<file path="src/rtl/regs_issue_pkg.sv">
// Shared instruction layout, opcode classes, regs_bank commands and FSM states
// for the regs_issue_ctrl decode/issue front end.
package regs_issue_pkg;

  localparam int unsigned INSTR_W = 32;
  localparam int unsigned OPC_FW  = 4;
  localparam int unsigned REG_FW  = 4;
  localparam int unsigned IMM_W   = 16;
  localparam int unsigned CTRL_W  = 3;

  // Opcode map: 1..9 reg-reg, A reg-imm, B/C no destination, D link, 0/E/F nop
  localparam logic [OPC_FW-1:0] OPC_NOP    = 4'h0;
  localparam logic [OPC_FW-1:0] OPC_RR_1ST = 4'h1;
  localparam logic [OPC_FW-1:0] OPC_RR_LST = 4'h9;
  localparam logic [OPC_FW-1:0] OPC_RI     = 4'hA;
  localparam logic [OPC_FW-1:0] OPC_RS2_RD = 4'hB;
  localparam logic [OPC_FW-1:0] OPC_RS1_RD = 4'hC;
  localparam logic [OPC_FW-1:0] OPC_LINK   = 4'hD;

  localparam logic [CTRL_W-1:0] RB_NOP  = 3'b000;
  localparam logic [CTRL_W-1:0] RB_WR   = 3'b001;
  localparam logic [CTRL_W-1:0] RB_LINK = 3'b011;

  typedef struct packed {
    logic [OPC_FW-1:0] opc;
    logic [REG_FW-1:0] rd;
    logic [REG_FW-1:0] rs1;
    logic [REG_FW-1:0] rs2;
    logic [IMM_W-1:0]  imm;
  } instr_t;

  typedef enum logic [1:0] {
    ST_EMPTY = 2'd0,
    ST_HOLD  = 2'd1,
    ST_STALL = 2'd2
  } issue_state_e;

  function automatic logic is_nop(input logic [OPC_FW-1:0] opc);
    return (opc == OPC_NOP) || (opc > OPC_LINK);
  endfunction

  function automatic logic writes_rd(input logic [OPC_FW-1:0] opc);
    return ((opc >= OPC_RR_1ST) && (opc <= OPC_RI)) || (opc == OPC_LINK);
  endfunction

  function automatic logic reads_rs2(input logic [OPC_FW-1:0] opc);
    return ((opc >= OPC_RR_1ST) && (opc <= OPC_RR_LST)) || (opc == OPC_RS2_RD);
  endfunction

endpackage

</file>
<file path="src/rtl/regs_issue_ctrl_scoreboard.sv">
// Pending-write scoreboard: one bit per register, set on issue, cleared on writeback.
// DECODE_WB_BYPASS_EN: a same-cycle writeback masks its bit out of the hazard check.
module issue_scoreboard #(
  parameter int unsigned REG_AW = 4
) (
  input  logic              clk,
  input  logic              rst_n,
  input  logic              set_i,
  input  logic [REG_AW-1:0] set_idx_i,
  input  logic              clr_i,
  input  logic [REG_AW-1:0] clr_idx_i,
  input  logic              chk_rs1_i,
  input  logic              chk_rs2_i,
  input  logic              chk_rd_i,
  input  logic [REG_AW-1:0] rs1_i,
  input  logic [REG_AW-1:0] rs2_i,
  input  logic [REG_AW-1:0] rd_i,
  output logic              hazard_c_o
);

  localparam int unsigned NREG = 2 ** REG_AW;

  logic [NREG-1:0] sb_q;
  logic [NREG-1:0] sb_d;
  logic [NREG-1:0] clr_mask;
  logic [NREG-1:0] sb_eff;

  // Clear applied first so a same-cycle set of the same bit wins
  always_comb begin
    clr_mask = clr_i ? (NREG'(1) << clr_idx_i) : '0;
    sb_d     = sb_q & ~clr_mask;
    if (set_i) begin
      sb_d[set_idx_i] = 1'b1;
    end
  end

`ifdef DECODE_WB_BYPASS_EN
  assign sb_eff = sb_q & ~clr_mask;
`else
  assign sb_eff = sb_q;
`endif

  assign hazard_c_o = (chk_rs1_i & sb_eff[rs1_i]) |
                      (chk_rs2_i & sb_eff[rs2_i]) |
                      (chk_rd_i  & sb_eff[rd_i]);

  always_ff @(posedge clk or negedge rst_n) begin
    if (!rst_n) begin
      sb_q <= '0;
    end else begin
      sb_q <= sb_d;
    end
  end

endmodule

</file>
<file path="src/rtl/regs_issue_ctrl.sv">
// Decode/issue front end for regs_bank: holds one instruction, stalls on RAW/WAW
// via the scoreboard, routes writebacks. Optional macro: DECODE_WB_BYPASS_EN.
module regs_issue_ctrl
  import regs_issue_pkg::*;
#(
  parameter int unsigned DATA_W = 32,
  parameter int unsigned REG_AW = 4,
  parameter int unsigned OPC_W  = 4
) (
  input  logic              clk,
  input  logic              rst_n,
  input  logic              in_valid,
  output logic              in_ready,
  input  logic [DATA_W-1:0] in_instr,
  input  logic [DATA_W-1:0] in_pc,
  input  logic              flush,
  input  logic              wb_valid,
  input  logic [REG_AW-1:0] wb_rd,
  input  logic              wb_link,
  input  logic [DATA_W-1:0] wb_data,
  input  logic [DATA_W-1:0] wb_pc,
  output logic [REG_AW-1:0] inpA,
  output logic [REG_AW-1:0] inpB,
  output logic [REG_AW-1:0] inpC,
  output logic [2:0]        control,
  output logic [DATA_W-1:0] data,
  output logic [DATA_W-1:0] pc,
  output logic              out_valid,
  input  logic              out_ready,
  output logic [OPC_W-1:0]  out_opcode,
  output logic [REG_AW-1:0] out_rd,
  output logic [DATA_W-1:0] out_imm,
  output logic [DATA_W-1:0] out_pc
);

  issue_state_e      state_q, state_d;
  instr_t            instr_q, instr_d;
  logic [DATA_W-1:0] pc_q, pc_d;
  logic              hazard;
  logic              issue;
  logic              load;
  logic              rd_wr;

  assign rd_wr = writes_rd(instr_q.opc);
  assign issue = out_valid & out_ready;

  issue_scoreboard #(.REG_AW(REG_AW)) u_sb (
    .clk        (clk),
    .rst_n      (rst_n),
    .set_i      (issue & rd_wr),
    .set_idx_i  (REG_AW'(instr_q.rd)),
    .clr_i      (wb_valid),
    .clr_idx_i  (wb_rd),
    .chk_rs1_i  (~is_nop(instr_q.opc)),
    .chk_rs2_i  (reads_rs2(instr_q.opc)),
    .chk_rd_i   (rd_wr),
    .rs1_i      (REG_AW'(instr_q.rs1)),
    .rs2_i      (REG_AW'(instr_q.rs2)),
    .rd_i       (REG_AW'(instr_q.rd)),
    .hazard_c_o (hazard)
  );

  // A stalled instruction whose hazard has cleared behaves exactly like HOLD
  always_comb begin
    state_d   = state_q;
    instr_d   = instr_q;
    pc_d      = pc_q;
    out_valid = 1'b0;
    in_ready  = 1'b0;
    load      = 1'b0;
    unique case (state_q)
      ST_EMPTY: begin
        in_ready = ~flush;
        if (in_valid && !flush) begin
          load    = 1'b1;
          state_d = ST_HOLD;
        end
      end
      ST_HOLD, ST_STALL: begin
        if (hazard) begin
          state_d = ST_STALL;
        end else begin
          out_valid = 1'b1;
          in_ready  = ~flush & out_ready;
          if (!out_ready) begin
            state_d = ST_HOLD;
          end else if (in_valid && !flush) begin
            load    = 1'b1;
            state_d = ST_HOLD;
          end else begin
            state_d = ST_EMPTY;
          end
        end
      end
      default: state_d = ST_EMPTY;
    endcase
    if (flush) begin
      state_d = ST_EMPTY;
    end
    if (load) begin
      instr_d = instr_t'(in_instr[INSTR_W-1:0]);
      pc_d    = in_pc;
    end
  end

  always_ff @(posedge clk or negedge rst_n) begin
    if (!rst_n) begin
      state_q <= ST_EMPTY;
      instr_q <= '0;
      pc_q    <= '0;
    end else begin
      state_q <= state_d;
      instr_q <= instr_d;
      pc_q    <= pc_d;
    end
  end

  assign inpA       = REG_AW'(instr_q.rs1);
  assign inpB       = REG_AW'(instr_q.rs2);
  assign out_opcode = OPC_W'(instr_q.opc);
  assign out_rd     = REG_AW'(instr_q.rd);
  assign out_imm    = {{(DATA_W-IMM_W){instr_q.imm[IMM_W-1]}}, instr_q.imm};
  assign out_pc     = pc_q;

  // Writeback is a straight combinational pass-through to regs_bank
  assign control = wb_valid ? (wb_link ? RB_LINK : RB_WR) : RB_NOP;
  assign inpC    = wb_rd;
  assign data    = wb_data;
  assign pc      = wb_pc;

endmodule

</file>
<file path="config.mk">
export PLATFORM = ihp-sg13g2
export DESIGN_NAME = regs_issue_ctrl
export DESIGN_NICKNAME = d
export VERILOG_FILES = /design/src/rtl/regs_issue_pkg.sv /design/src/rtl/regs_issue_ctrl_scoreboard.sv /design/src/rtl/regs_issue_ctrl.sv
export SDC_FILE = /design/constraint.sdc
export NUM_CORES = 1
export LEC_CHECK = 0
export BUFFER_PORTS_ARGS = -buffer_cell sg13g2_buf_4
export CAP_MARGIN = 5
export CELL_PAD_IN_SITES_DETAIL_PLACEMENT = 2
export CELL_PAD_IN_SITES_GLOBAL_PLACEMENT = 2
export CORE_UTILIZATION = 30
export CTS_CLUSTER_DIAMETER = 150
export DETAILED_ROUTE_END_ITERATION = 12
export GPL_TIMING_DRIVEN = 0
export PLACE_DENSITY = 0.95
export SLEW_MARGIN = 20
export SYNTH_ARGS = -nofsm -noshare
export SYNTH_HDL_FRONTEND = slang
export SYNTH_SLANG_ARGS = --single-unit
</file>
<file path="constraint.sdc">
create_clock -name clk -period 2.9 [get_ports clk]
set_clock_uncertainty 0.05 [all_clocks]
set_input_delay 0.58 -clock clk [delete_from_list [all_inputs] [get_ports clk]]
set_output_delay 0.58 -clock clk [all_outputs]
set_load 0.005 [all_outputs]
</file>
<file path="ihp-sg13g2_excerpts/config.mk">
# Some lines of ihp-sg13g2/config.mk
# The design's config.mk overrides what is set with ?=.
export DONT_USE_CELLS += \
sg13g2_lgcp_1 \
sg13g2_sighold \
sg13g2_slgcp_1 \
sg13g2_dfrbp_2
export IO_PLACER_V ?= Metal2
export IO_PLACER_H ?= Metal3
export CORE_MARGIN ?= 17.5
export PLACE_DENSITY ?= 0.65
export MIN_ROUTING_LAYER    ?= Metal2
export MAX_ROUTING_LAYER    ?= Metal5
</file>
<file path="ihp-sg13g2_excerpts/tech.lef">
# Some lines of ihp-sg13g2/lef/sg13g2_tech.lef
LAYER Metal1
  TYPE ROUTING ;
  DIRECTION HORIZONTAL ;
  PITCH 0.42 ;
  WIDTH 0.16 ;
END Metal1
LAYER Metal2
  TYPE ROUTING ;
  DIRECTION VERTICAL ;
  PITCH 0.48 ;
  WIDTH 0.20 ;
END Metal2
LAYER Metal3
  TYPE ROUTING ;
  DIRECTION HORIZONTAL ;
  PITCH 0.42 ;
  WIDTH 0.20 ;
END Metal3
LAYER Metal4
  TYPE ROUTING ;
  DIRECTION VERTICAL ;
  PITCH 0.48 ;
  WIDTH 0.20 ;
END Metal4
LAYER Metal5
  TYPE ROUTING ;
  DIRECTION HORIZONTAL ;
  PITCH 0.42 ;
  WIDTH 0.20 ;
END Metal5
# Some lines of ihp-sg13g2/lef/sg13g2_stdcell.lef
SITE CoreSite
  CLASS CORE ;
  SIZE 0.48 BY 3.78 ;
END CoreSite
</file>
<file path="ihp-sg13g2_excerpts/setRC.tcl">
# Some lines of ihp-sg13g2/setRC.tcl
# Resistance in kohm and capacitance in pF, per um of wire. Final timing uses extracted values instead.
set_layer_rc -layer Metal2 -resistance 2.53519E-03 -capacitance 1.69121E-04
set_layer_rc -layer Metal3 -resistance 1.54329E-03 -capacitance 1.82832E-04
set_layer_rc -layer Metal4 -resistance 6.31424E-04 -capacitance 1.66454E-04
set_layer_rc -layer Metal5 -resistance 6.84051E-04 -capacitance 8.57431E-05
set_wire_rc -signal -resistance 2.07259E-03 -capacitance 1.73072E-04
set_wire_rc -clock -resistance 2.48603E-03 -capacitance 1.44812E-04
</file>
<file path="ihp-sg13g2_excerpts/cells.lib">
/* An excerpt, not the whole library; the values are those that the flow read. It holds, for a
   selection of cell families, the type with the most total area after synthesis (run 1). Some cells
   of the worst setup path after layout (run 1) are included. Some of that path's arcs have their
   delay table, with only the index points near the path's slews and loads. Where several tables fit
   an arc's edges, the slowest sets its delay; tables that set no delay on this path are left out.
   Further tables are examples, with their first few index points only. Other cells, attributes and
   tables are omitted. */
/* ihp-sg13g2/lib/sg13g2_stdcell_typ_1p20V_25C.lib */
library (sg13g2_stdcell_typ_1p20V_25C) {
  delay_model : table_lookup;
  capacitive_load_unit (1,pf);
  leakage_power_unit : "1pW";
  time_unit : "1ns";
  voltage_unit : "1V";
  nom_temperature : 25;
  nom_voltage : 1.2;
  operating_conditions (sg13g2_stdcell_typ_1p20V_25C) {
    process : 1;
    temperature : 25;
    voltage : 1.2;
  }
  lu_table_template (TIMING_DELAY_7x7ds1) {
    variable_1 : input_net_transition;
    variable_2 : total_output_net_capacitance;
  }
  power_lut_template (passive_POWER_7x1ds1) {
    variable_1 : input_transition_time;
  }
  cell (sg13g2_a22oi_1) {
    area : 10.8486;
    pin (Y) {
      direction : "output";
      function : "!((A1*A2)+(B1*B2))";
      max_capacitance : 0.3;
      timing () {
        related_pin : "A1";
        timing_sense : negative_unate;
        timing_type : combinational;
        when : "(A2 * B1)";
        cell_fall (TIMING_DELAY_7x7ds1) {
          index_1 ("0.0966, 0.174, 0.3294, 0.6408");
          index_2 ("0.001, 0.0234");
          values ( \
            "0.0760862, 0.181709", \
            "0.0964667, 0.219119", \
            "0.125164, 0.278817", \
            "0.165257, 0.368365" \
          );
        }
      }
    }
    pin (A1) {
      direction : "input";
      capacitance : 0.00310361;
      rise_capacitance : 0.00308057;
      fall_capacitance : 0.00312665;
    }
    pin (A2) {
      direction : "input";
      capacitance : 0.00309569;
      rise_capacitance : 0.00314706;
      fall_capacitance : 0.00304433;
    }
    pin (B1) {
      direction : "input";
      capacitance : 0.00303787;
      rise_capacitance : 0.00317505;
      fall_capacitance : 0.0029007;
    }
    pin (B2) {
      direction : "input";
      capacitance : 0.00301539;
      rise_capacitance : 0.00307879;
      fall_capacitance : 0.002952;
    }
  }
  cell (sg13g2_and2_1) {
    area : 9.072;
    pin (X) {
      direction : "output";
      function : "(A*B)";
      max_capacitance : 0.3;
      timing () {
        related_pin : "A";
        timing_sense : positive_unate;
        timing_type : combinational;
        cell_rise (TIMING_DELAY_7x7ds1) {
          index_1 ("0.174, 0.3294, 0.6408");
          index_2 ("0.001, 0.0234");
          values ( \
            "0.119611, 0.190195", \
            "0.149466, 0.222967", \
            "0.189275, 0.270038" \
          );
        }
      }
    }
    pin (A) {
      direction : "input";
      capacitance : 0.00254256;
      rise_capacitance : 0.00254437;
      fall_capacitance : 0.00254074;
    }
    pin (B) {
      direction : "input";
      capacitance : 0.00253612;
      rise_capacitance : 0.0025895;
      fall_capacitance : 0.00248274;
    }
  }
  cell (sg13g2_buf_1) {
    area : 7.2576;
    cell_leakage_power : 110.317;
    pin (X) {
      direction : "output";
      function : "A";
      max_capacitance : 0.3;
      timing () {
        related_pin : "A";
        timing_sense : positive_unate;
        timing_type : combinational;
        cell_rise (TIMING_DELAY_7x7ds1) {
          index_1 ("0.0186, 0.0966");
          index_2 ("0.0648, 0.108, 0.18, 0.3");
          values ( \
            "0.230819, 0.350969, 0.551218, 0.884669", \
            "0.26469, 0.385024, 0.585176, 0.91895" \
          );
        }
      }
    }
    pin (A) {
      direction : "input";
      capacitance : 0.00226339;
      rise_capacitance : 0.00229273;
      fall_capacitance : 0.00223405;
    }
  }
  cell (sg13g2_dfrbpq_1) {
    area : 48.9888;
    cell_leakage_power : 510.516;
    pin (Q) {
      direction : "output";
      function : "IQ";
      max_capacitance : 0.3;
      timing () {
        related_pin : "CLK";
        timing_sense : non_unate;
        timing_type : rising_edge;
        cell_rise (TIMING_DELAY_7x7ds1) {
          index_1 ("0.0186, 0.0966, 0.174");
          index_2 ("0.039, 0.0648");
          values ( \
            "0.264872, 0.336742", \
            "0.303134, 0.374646", \
            "0.328671, 0.400172" \
          );
        }
      }
    }
    pin (CLK) {
      direction : "input";
      capacitance : 0.00276968;
      rise_capacitance : 0.00296935;
      fall_capacitance : 0.00253673;
      internal_power () {
        rise_power (passive_POWER_7x1ds1) {
          index_1 ("0.0186, 0.0966, 0.174");
          values ( \
            "0.0110468, 0.0106605, 0.0106869" \
          );
        }
      }
    }
    pin (D) {
      direction : "input";
      capacitance : 0.00141962;
      rise_capacitance : 0.00140953;
      fall_capacitance : 0.00142972;
    }
    pin (RESET_B) {
      direction : "input";
      capacitance : 0.00508666;
      rise_capacitance : 0.00509659;
      fall_capacitance : 0.00507838;
    }
    ff (IQ,IQN) {
      clear : "RESET_B'";
      clocked_on : "CLK";
      next_state : "D";
    }
  }
  cell (sg13g2_mux2_1) {
    area : 18.144;
    cell_leakage_power : 246.339;
    pin (X) {
      direction : "output";
      function : "(!S*A0)+(S*A1)";
      max_capacitance : 0.3;
      timing () {
        related_pin : "S";
        timing_sense : negative_unate;
        timing_type : combinational;
        when : "(A0 * !A1)";
        cell_fall (TIMING_DELAY_7x7ds1) {
          index_1 ("0.174, 0.3294, 0.6408");
          index_2 ("0.001, 0.0234, 0.039");
          values ( \
            "0.193266, 0.259153, 0.295551", \
            "0.223782, 0.289763, 0.326061", \
            "0.268417, 0.334422, 0.370815" \
          );
        }
      }
    }
    pin (A0) {
      direction : "input";
      capacitance : 0.00278055;
      rise_capacitance : 0.00282301;
      fall_capacitance : 0.00273808;
    }
    pin (A1) {
      direction : "input";
      capacitance : 0.00288461;
      rise_capacitance : 0.0029269;
      fall_capacitance : 0.00284232;
    }
    pin (S) {
      direction : "input";
      capacitance : 0.00505031;
      rise_capacitance : 0.00509659;
      fall_capacitance : 0.00500403;
    }
  }
}
</file>
== The excerpt's cells in the synthesized netlist (run 1) ==
Instances and area
  dfrbpq_1: number 82, area of all instances 4017.1 µm²
  mux2_1: number 69, area of all instances 1251.9 µm²
  buf_1: number 86, area of all instances 624.2 µm²
  and2_1: number 3, area of all instances 27.2 µm²
  a22oi_1: number 2, area of all instances 21.7 µm²
  other types (26): number 126, area of all instances 1814.4 µm²
  total: number 368, area of all instances 7756.5 µm²

== Worst setup path after layout (run 1), arc by arc ==
With extracted wires. A load is pins plus wire; the timer also models wire resistance, so a delay can differ from the table's value at that load.
Launch
  kind: reg2reg
  clock arrival at the launching flip-flop: 0.2973 ns
Arcs
  dfrbpq_1: arc CLK -> Q, edges rise -> rise, wire delay to the input 0.0000 ns, input transition 0.0293 ns, fanout 7, load capacitance 0.0535 pF, cell delay 0.3096 ns
  and2_1: arc A -> X, edges rise -> rise, wire delay to the input 0.0010 ns, input transition 0.2213 ns, fanout 1, load capacitance 0.0036 pF, cell delay 0.1370 ns
  a221oi_1: arc B2 -> Y, edges rise -> fall, wire delay to the input 0.0000 ns, input transition 0.0354 ns, fanout 1, load capacitance 0.0085 pF, cell delay 0.0885 ns
  a221oi_1: arc B2 -> Y, edges fall -> rise, wire delay to the input 0.0001 ns, input transition 0.0999 ns, fanout 2, load capacitance 0.0098 pF, cell delay 0.2168 ns
  a22oi_1: arc A1 -> Y, edges rise -> fall, wire delay to the input 0.0001 ns, input transition 0.1868 ns, fanout 2, load capacitance 0.0142 pF, cell delay 0.1723 ns
  a21oi_2: arc A1 -> Y, edges fall -> rise, wire delay to the input 0.0002 ns, input transition 0.1280 ns, fanout 1, load capacitance 0.0193 pF, cell delay 0.1321 ns
  buf_16: arc A -> X, edges rise -> rise, wire delay to the input 0.0002 ns, input transition 0.1038 ns, fanout 3, load capacitance 0.0224 pF, cell delay 0.1002 ns
  buf_1: arc A -> X, edges rise -> rise, wire delay to the input 0.0002 ns, input transition 0.0235 ns, fanout 8, load capacitance 0.1447 pF, cell delay 0.4526 ns
  buf_16: arc A -> X, edges rise -> rise, wire delay to the input 0.0054 ns, input transition 0.5885 ns, fanout 3, load capacitance 0.0255 pF, cell delay 0.2000 ns
  buf_1: arc A -> X, edges rise -> rise, wire delay to the input 0.0000 ns, input transition 0.0452 ns, fanout 8, load capacitance 0.0683 pF, cell delay 0.2514 ns
  mux2_1: arc S -> X, edges rise -> fall, wire delay to the input 0.0015 ns, input transition 0.2816 ns, fanout 1, load capacitance 0.0063 pF, cell delay 0.2299 ns
End of the path
  arrival: 2.5965 ns
  required time: 3.0295 ns
  slack: 0.4330 ns

==> impl_metrics.tcl, run 1 <==
set metrics [dict create \
    fillers 1554 \
    cts_root_buf "buf_8" \
    ios 292 \
    cts.clk_slew.worst_paths_ns 0.03 \
    max-cap-violations 0 \
    layout_setup_ws_ns 0.4330 \
    antenna_found_initial 0 \
    drc 0 \
    ys_types 31 \
    slew-limit-headroom_pct 76.53 \
    grt_busiest_layer "Metal2" \
    via_per_inst 5.555 \
    yosys_warnings 1 \
    leakage_nw 942.3 \
    grt.metal2_usage_pct 23.33 \
    die_area_um2 38340 \
    post-cts-setup-buffers 0 \
    rsz0062_at_grt "false" \
    synth_xor_area_share_pct 0.1871 \
    crit_fanout 8 \
    ys_seq_area_share_pct 51.79 \
    hpwl_um 21510 \
    cts_buffers 17 \
    drtIter0Drc 209 \
    outcome "complete, but fails checks" \
    chipHeight_um 195.8 \
    synth_top_area_share_pct 51.79 \
    postLayoutCellArea_um2 12060 \
    start_kind "register" \
    grt_pass1_wl_um 36930 \
    vias 3622 \
    syn_avg_cell_area_um2 21.08 \
    cts_resized 0 \
    grt_usage_pct 8.933 \
    muxShareOfSynthArea_pct 21.54 \
    ys_ff_latch 82 \
    hold_buffers 0 \
    finalHoldViolations 0 \
    max_stage_delay_ns 0.45 \
    drt_wl_total_um 25580 \
    p_per_area_nw_per_um2 499.9 \
    grt_max_degree 17 \
    worst_slew_pin_slew_ns 0.5885 \
    fmax_mhz 405.4 \
    start_util_pct 30.47 \
    drv_fanout 1 \
    cp.arrival_ns 2.60 \
    fin_nets 779 \
    numClockSinks 82 \
    avgRoutedWirePerCell_um 39.23 \
    io_buffers 226 \
    place_congestion 0.7045 \
    worstSetupEndpointType "register" \
    clk_latency_ns 0.30 \
    setup_viol 0 \
    final_common_cell "buf_4" \
    slew_violations 0 \
    clk_path_buf_depth 2 \
    cp_data_required_time_ns 3.03 \
    syn_nets 507 \
    placed_area_um2 11230 \
    std_cell_rows 42 \
    drive_gt1_share_pct 39.57 \
    grtUsagemetal3_pct 13.51 \
    grtUsagemetal4_pct 0 \
    synth_compound_area_share_pct 5.473 \
    place_ws_ns 0.3653 \
    path_cells "and2_1 > a221oi_1 > a221oi_1 > a22oi_1 > a21oi_2 > buf_16 > buf_1 > buf_16 > buf_1 > mux2_1" \
    drtAntennaViolNets 0 \
    yosysTopAreaCell "dfrbpq_1" \
    synth_comb_area_leader "multiplexers" \
    htreeDepth 4 \
    crit_path_top_delay_cell "buf_1" \
    syn2layout_area_growth_pct 55.46 \
    hold_path_class "register to register" \
    synthCells 368 \
    core-area_um2 25450 \
    firstDrtPassIters 4 \
    ys_top_cells_by_area "dfrbpq_1, mux2_1, buf_1" \
    cts_tree "built" \
    tns_ns 0 \
    synth-simple-area-share_pct 6.854 \
    nWellTaps 0 \
    syn_area_um2 7757 \
    grt_pass1_vias 4144 \
    final_cell_mix "buf_4, buf_1, dfrbpq_1, mux2_1, o21ai_1" \
    min_period_over_period_pct 85.07 \
    globalRoute.totalOverflow 0 \
    violations "max-fanout violations" \
    n_antenna_cell 0 \
    ir_drop_v 0.007875 \
    crit_type "register to register" \
    chipWidth_um 195.8 \
    min_period_ns 2.467 \
]
==> stage by stage <==
step           power, mW  instances  hold slack, ns  util (%)
6_report           6.028        652          0.2681     47.38
5_1_grt            6.318        652          0.2820     47.38
4_1_cts            6.096        652          0.2732     47.38
3_5_place_dp       4.821        621          0.2642     44.13
3_3_place_gp       4.666        594          0.2573     43.36
2_1_floorplan      3.607        368          0.2363         -
==> synthesized netlist by cell type (all sizes together) <==
cell and count:
a21oi 5, nor3 5, a21o 1, a22oi 2, nand3 6, and2 4
a221oi 4, mux4 11, nor2 6, tielo 1, mux2 69, inv 6
nor2b 5, nor4 4, buf 98, nand2 7, o21ai 31, or2 1
or3 1, xnor2 1, dfrbpq 82, nand2b 12, nand3b 2, nand4 4
==> cell families after synthesis <==
logic type,after synthesis
buffers and inverters,104
DFF,82
muxes,80
and+or+nand+nor,57
AOI/OAI and AO/OA,43
xor gates and xnor gates,1
other,1
==> worst paths after layout <==
path | startpoint | end | slack [ns] | cells past startpoint
max | inpA[0] | out_pc[11] | 0.43 | 10
min | out_pc[30] | out_pc[30] | 0.27 | 1
max reg2reg | inpA[0] | out_pc[11] | 0.43 | 10
min reg2reg | out_pc[30] | out_pc[30] | 0.27 | 1
max in group asynchronous | rst_n | u_sb.sb_eff[10] | 1.53 | 5
min in group asynchronous | rst_n | inpA[3] | 0.74 | 3
==> power by group <==
group / internal, mW / total, mW / switching [mW]
Sequential: 2.25 / 2.56 / 0.309
Combinational: 1.48 / 2.24 / 0.761
Clock: 0.840 / 1.23 / 0.393
Total: 4.57 / 6.03 / 1.46
==> routing by layer <==
metal | wire, um | vias up
Metal3 | 10980 | 34
Metal2 | 14470 | 1731
Metal4 | 135 | 0
Metal1 | - | 1857
Metal5 | 0 | -
==> layout make-up <==
type,count,area (um2),share of cell area [%]
Tie cell,1,7.258,0.06019
Sequential cell,82,4017,33.31
Timing Repair Buffer,253,3476,28.83
Multi-Input combinational cell,181,2642,21.91
Clock inverter,14,76.20,0.6320
Buffer,98,1058,8.772
Clock buffer,17,749.3,6.214
Inverter,6,32.66,0.2708
==> sequential cells by signal, indices dropped and copies added, names as in the netlist <==
signal       cells
out_pc          32
out_imm         16
u_sb.sb_eff     16
inpA             4
inpB             4
out_opcode       4
out_rd           4
state_q          2
==> critical path: cells and delay by family, from the launching register on <==
kind	cells	cell delay [ns]
and+or+nand+nor	1	0.14
muxes	1	0.23
DFF	1	0.31
buffers and inverters	4	1.00
AOI/OAI and AO/OA	4	0.61
Power figures use the tool's default switching activity.
==> run 2: changes to the inputs <==
--- a/config.mk
+++ b/config.mk
@@ -9,12 +9,13 @@
 export CAP_MARGIN = 5
 export CELL_PAD_IN_SITES_DETAIL_PLACEMENT = 2
 export CELL_PAD_IN_SITES_GLOBAL_PLACEMENT = 2
-export CORE_UTILIZATION = 30
+export CORE_UTILIZATION = 25
 export CTS_CLUSTER_DIAMETER = 150
 export DETAILED_ROUTE_END_ITERATION = 12
 export GPL_TIMING_DRIVEN = 0
-export PLACE_DENSITY = 0.95
+export PLACE_DENSITY = 0.86
 export SLEW_MARGIN = 20
 export SYNTH_ARGS = -nofsm -noshare
 export SYNTH_HDL_FRONTEND = slang
+export SYNTH_HIERARCHICAL = 1
 export SYNTH_SLANG_ARGS = --single-unit
==> constraint.sdc (replaced) <==
create_clock -name clk -period 2.23 [get_ports clk]
set_clock_uncertainty 0.05 [all_clocks]
set_input_delay 0.446 -clock clk [delete_from_list [all_inputs] [get_ports clk]]
set_output_delay 0.446 -clock clk [all_outputs]
set_load 0.005 [all_outputs]
==> run 2 against run 1 <==
The run still ends with max-fanout violations unresolved. Final cell count fell by 0.61%. Register-to-register slack got worse by 0.23 ns. Die area rose by 13%. Wire length fell by 1.3%. Area after synthesis fell by 3.0%. Count of clock-buffer cells in the layout did not move. Clock power rose by 30%. Flip-flop and latch count did not move.
==> impl_metrics.tcl, run 2 <==
set metrics [dict create \
    syn_nets 494 \
    start_util_pct 25.60 \
    cts_buffers 17 \
    p_total_mw 7.658 \
    crit_type "register to primary output" \
    crit_end "in_ready" \
    synth.most_common_cell "buf_1" \
    finalHoldViolations 0 \
    syn_area_um2 7526 \
    r2r_cells 14 \
    slew-limit-headroom_pct 88.70 \
    path_cells "buf_8 > mux4_1 > mux2_1 > or2_1 > nand3_1 > nand3_1 > nand2b_2 > a21oi_2 > nor2_2 > nor2_2 > buf_8" \
    cp.arrival_ns 1.61 \
    ys_ff_latch 82 \
    io_buffers 226 \
    p_per_area_nw_per_um2 637.4 \
    grt_pass1_wl_um 35050 \
    min_from "flush" \
    slew_violations 0 \
    drv_fanout 1 \
    n_antenna_cell 0 \
    rsz0062_at_grt "true" \
    max_stage_delay_ns 0.22 \
    worstSetupEndpointType "primary output" \
    clk_latency_ns 0.30 \
    firstDrtPassIters 4 \
    numClockSinks 82 \
    yosysTopAreaCell "dfrbpq_1" \
    start_kind "register" \
    chipWidth_um 208.5 \
    ios 292 \
    rrSetupSlack_ns 0.20 \
    cp.buffers_inverters 2 \
    ys_seq_area_share_pct 53.38 \
    crit_fanout 5 \
    cts.clk_slew.worst_paths_ns 0.03 \
    final_util_pct 40.88 \
    die_area_um2 43470 \
    chipHeight_um 208.5 \
    htreeDepth 4 \
    cts_tree "built" \
    final_common_cell "buf_4" \
    worst_slew_pin_slew_ns 0.2834 \
    leakage_nw 1199 \
    globalRoute.totalOverflow 0 \
    nWellTaps 0 \
    crit_family "simple AND/OR/NAND/NOR gates" \
    drc 0 \
    syn2layout_area_growth_pct 59.64 \
    fin_nets 775 \
    ir_drop_v 0.02018 \
    grt_usage_pct 7.464 \
    grt_pass1_vias 4064 \
    fin_hold_ws_ns 0.2526 \
    fmax_mhz 476.0 \
    drive_gt1_share_pct 42.90 \
    synth_comb_area_leader "multiplexers" \
    ys_types 27 \
    hold_path_class "primary input to register" \
    avgRoutedWirePerCell_um 38.96 \
    min_period_over_period_pct 94.22 \
    grt_max_degree 17 \
    synth_top_area_share_pct 53.38 \
    drtIter0Drc 152 \
    antenna_found_initial 0 \
    synth_xor_area_share_pct 0.1929 \
    yosys-top-cells-count "buf_1, dfrbpq_1, mux2_1" \
    yosys_warnings 4 \
    timing.rr.start "out_rd[0]" \
    outcome "complete, but fails checks" \
    drt_wl_total_um 25240 \
    ys_top_cells_by_area "dfrbpq_1, mux2_1, buf_1" \
    syn_avg_cell_area_um2 21.20 \
    crit_path_top_delay_cell "mux4_1" \
    largest_register_ffs 32 \
    cts_root_buf "buf_8" \
    min_period_ns 2.101 \
    clk_path_buf_depth 2 \
    hpwl_um 21820 \
    final_cell_mix "buf_4, buf_1, dfrbpq_1, mux2_1, o21ai_1" \
    crit_cells 11 \
    place_congestion 0.6482 \
    core-area_um2 29390 \
    synthCells 355 \
    r2r_end "out_rd[1]" \
    cp_data_required_time_ns 1.73 \
    max-cap-violations 0 \
    critPathLaunch "out_rd[0]" \
    vias 3557 \
    drtAntennaViolNets 0 \
    via_per_inst 5.489 \
    violations "max-fanout violations" \
    muxShareOfSynthArea_pct 22.30 \
    synth_top_flop_cell "dfrbpq_1" \
    synth-simple-area-share_pct 6.075 \
    setup_viol 0 \
    std_cell_rows 45 \
    synth_compound_area_share_pct 5.062 \
    fillers 1841 \
]
-- run 2: changes by cell type after synthesis, sizes merged, moves of 2 or more --
| cell | delta |
|---|---|
| nand3 | +3 |
| nor2 | +3 |
| nor3 | -3 |
| o21ai | +4 |
| nand2b | -3 |
| nor4 | -4 |
| buf | -4 |
| a221oi | -4 |
| nand4 | -3 |
| and2 | -2 |
| or2 | +2 |
| nor2b | -2 |
-- run 2: area by class of cell --
cell class              instances  area, um2  share of cell area, %
tie cells                       1      7.258                0.06040
clock buffers                  17      749.3                  6.237
clock inverters                14      76.20                 0.6342
inverters                       5      27.22                 0.2265
plain buffers                  94      943.5                  7.853
repair buffers                262       3632                  30.23
multi-input cells             173       2549                  21.22
flip-flops and latches         82       4030                  33.54
-- run 2: report_power, final --
group	internal, mW	switching, mW
Combinational	1.79	0.890
Clock	1.09	0.510
Sequential	2.96	0.419
Total	5.84	1.82
-- run 2: worst min path at each step --
stage	endpoint	slack (ns)	depth (start not counted)
2_1_floorplan	u_sb/sb_eff[12]	0.24	2
3_3_place_gp	u_sb/sb_eff[1]	0.26	2
3_5_place_dp	out_imm[0]	0.27	1
4_1_cts	state_q[1]	0.23	2
5_1_grt	state_q[1]	0.24	2
6_report	state_q[1]	0.25	2
-- run 2: cells by family (layout without fill, tap and decap cells) --
logic type | count (synthesis) | in the layout
AOI/OAI and AO/OA | 41 | 41
xor gates and xnor gates | 1 | 1
buffers and inverters | 99 | 392
DFF | 82 | 82
muxes | 80 | 80
other | 1 | 1
and+or+nand+nor | 51 | 51
-- run 2: through the flow --
stage                     worst slack (ns)  cells  cell area (um2)  setup TNS, ns
after floorplan                     0.4479    355             7526              0
after global placement           -0.002085    581            10810      -0.002085
after detailed placement           -0.6800    606            10990         -33.35
after CTS                          0.01631    639            11880              0
after global routing              -0.01043    648            12020       -0.01043
final                               0.1289    648            12020              0
-- run 2: per-layer routing --
layer | global-route usage [%] | vias to the layer above | wire length, um
Metal1 | - | 1802 | -
Metal2 | 19.56 | 1718 | 14340
Metal3 | 11.10 | 37 | 10500
Metal4 | 0.08176 | 0 | 403
Metal5 | 0 | - | 0
-- run 2: worst reg2reg max path: stages, from the launching register on --
cell and delay [ns]:
dfrbpq_2 0.19, buf_8 0.08, mux4_1 0.22, mux2_1 0.12, or2_1 0.10, nand3_1 0.04
nand3_1 0.11, nand2b_2 0.16, a21oi_2 0.10, o21ai_1 0.11, buf_8 0.11, buf_8 0.11
buf_16 0.09, buf_2 0.15, mux2_1 0.17
-- run 2: what timing repair did --
action	4_1_cts	5_1_grt
pin swaps	1	3
hold buffers	0	0
endpoints found under the setup margin	79	57
setup buffers	2	9
resized for setup	17	11
==> run 3: changes to the inputs <==
--- a/config.mk
+++ b/config.mk
@@ -9,6 +9,7 @@
 export CAP_MARGIN = 5
 export CELL_PAD_IN_SITES_DETAIL_PLACEMENT = 2
 export CELL_PAD_IN_SITES_GLOBAL_PLACEMENT = 2
+export CORE_ASPECT_RATIO = 0.5
 export CORE_UTILIZATION = 25
 export CTS_CLUSTER_DIAMETER = 150
 export DETAILED_ROUTE_END_ITERATION = 12
==> run 3 against run 2 <==
Highest routed layer is now Metal5. The run still ends with max-fanout violations unresolved. Register-to-register slack got worse by 0.06 ns. Worst setup slack got worse by 0.044 ns. Via count rose by 3.8%. Flip-flop and latch count did not move. Critical path depth fell by 1. Core utilization fell by 0.56 points. Die area rose by 1.7%.
==> impl_metrics.tcl, run 3 (synthesis results as in run 2) <==
set metrics [dict create \
    rrSetupSlack_ns 0.14 \
    drtAntennaViolNets 0 \
    cp.arrival_ns 1.65 \
    chipHeight_um 157.7 \
    chipWidth_um 280.4 \
    core-area_um2 29610 \
    layout_setup_ws_ns 0.08492 \
    start_kind "register" \
    cts.clk_slew.worst_paths_ns 0.03 \
    grt_pass1_vias 3959 \
    drive_gt1_share_pct 42.99 \
    drc 0 \
    largest_register_ffs 32 \
    globalRoute.totalOverflow 0 \
    rsz0062_at_grt "true" \
    max-cap-violations 0 \
    nWellTaps 0 \
    slew-limit-headroom_pct 89.57 \
    io_buffers 226 \
    slew_violations 0 \
    n_antenna_cell 0 \
    place_congestion 0.6013 \
    p_total_mw 7.687 \
    grt_max_degree 17 \
    std_cell_rows 32 \
    cts_root_buf "buf_8" \
    min_period_ns 2.145 \
    cp_data_required_time_ns 1.73 \
    avgRoutedWirePerCell_um 40.94 \
    crit_type "register to primary output" \
    fin_nets 769 \
    hpwl_um 21060 \
    worstSetupEndpointType "primary output" \
    place_ws_ns -0.5513 \
    drtIter0Drc 182 \
    crit_fanout 3 \
    die_area_um2 44210 \
    cts_tree "built" \
    numClockSinks 82 \
    fmax_mhz 466.2 \
    final_common_cell "buf_4" \
    finalHoldViolations 0 \
    via_per_inst 5.749 \
    r2r_end "inpB[1]" \
    drv_fanout 1 \
    start_util_pct 25.42 \
    final_cell_mix "buf_4, buf_1, dfrbpq_1, mux2_1, o21ai_1" \
    clk_latency_ns 0.29 \
    p_per_area_nw_per_um2 643.8 \
    syn2layout_area_growth_pct 58.63 \
    hold_path_class "primary input to register" \
    leakage_nw 1211 \
    setup_viol 0 \
    cts_buffers 17 \
    min_period_over_period_pct 96.19 \
    worst_slew_pin_slew_ns 0.2614 \
    grt_usage_pct 7.638 \
    ir_drop_v 0.01179 \
    ios 292 \
    outcome "complete, but fails checks" \
    antenna_found_initial 0 \
    grt_pass1_wl_um 36690 \
    critPathLaunch "out_rd[0]" \
    violations "max-fanout violations" \
    firstDrtPassIters 4 \
    crit_end "in_ready" \
    vias 3691 \
    drt_wl_total_um 26280 \
    clk_path_buf_depth 2 \
    r2r_cells 13 \
    timing.rr.start "out_rd[0]" \
    htreeDepth 4 \
]
==> run 3: changes by cell type in the layout (fill, tap and decap cells not counted), sizes merged <==
| cell | change |
|---|---|
| buf | -6 |
==> run 3: cell type report <==
class                           instances  area (um2)
Clock inverter                         14       76.20
Timing Repair Buffer                  256        3558
Tie cell                                1       7.258
Fill cell                            1880       17670
Multi-Input combinational cell        173        2549
Buffer                                 94       943.5
Inverter                                5       27.22
Sequential cell                        82        4028
Clock buffer                           17       749.3
==> run 3: repair_timing <==
item	4_1_cts	5_1_grt
hold buffers	0	0
endpoints found under the setup margin	79	45
pin swaps	1	3
gates cloned	0	0
gates resized for setup	13	12
setup buffers	1	4
==> run 3: worst min-delay path by stage <==
stage	slack (ns)	start	end	cells after the start
after floorplan	0.24	u_sb/sb_eff[12]	u_sb/sb_eff[12]	2
after global placement	0.26	out_pc[24]	out_pc[24]	1
after detailed placement	0.26	out_imm[2]	out_imm[2]	1
after CTS	0.24	flush	state_q[1]	2
after global routing	0.24	flush	state_q[1]	2
final	0.25	flush	state_q[1]	2
==> run 3: power by group <==
group	switching, mW	internal (mW)
registers	0.458	2.96
clock network	0.513	1.09
logic	0.919	1.75
==> run 3: per-layer routing <==
layer	wire [um]	global-route usage [%]	share of wire [%]
Metal5	72	0	0.27
Metal4	1124	0.5445	4.3
Metal3	8059	8.914	31
Metal2	17030	22.87	65
==> run 3: stage by stage <==
stage               area [um2]  utilization (%)  cells  hold WS, ns  TNS (ns)
floorplan                 7526                -    355       0.2392         0
global placement         10810            36.50    581       0.2619         0
detailed placement       10990            37.11    606       0.2638    -25.38
CTS                      11860            40.05    638       0.2395         0
global route             11940            40.32    642       0.2416  -0.05278
finish                   11940            40.32    642       0.2548         0
==> run 3: worst max-delay path, stage by stage (launching register included) <==
cell and delay [ns]:
dfrbpq_2 0.23, mux4_1 0.25, mux2_1 0.13, or2_1 0.11, nand3_1 0.05, nand3_1 0.12, nand2b_2 0.16, a21oi_2 0.11
nor2_2 0.05, nor2_2 0.06, buf_8 0.08
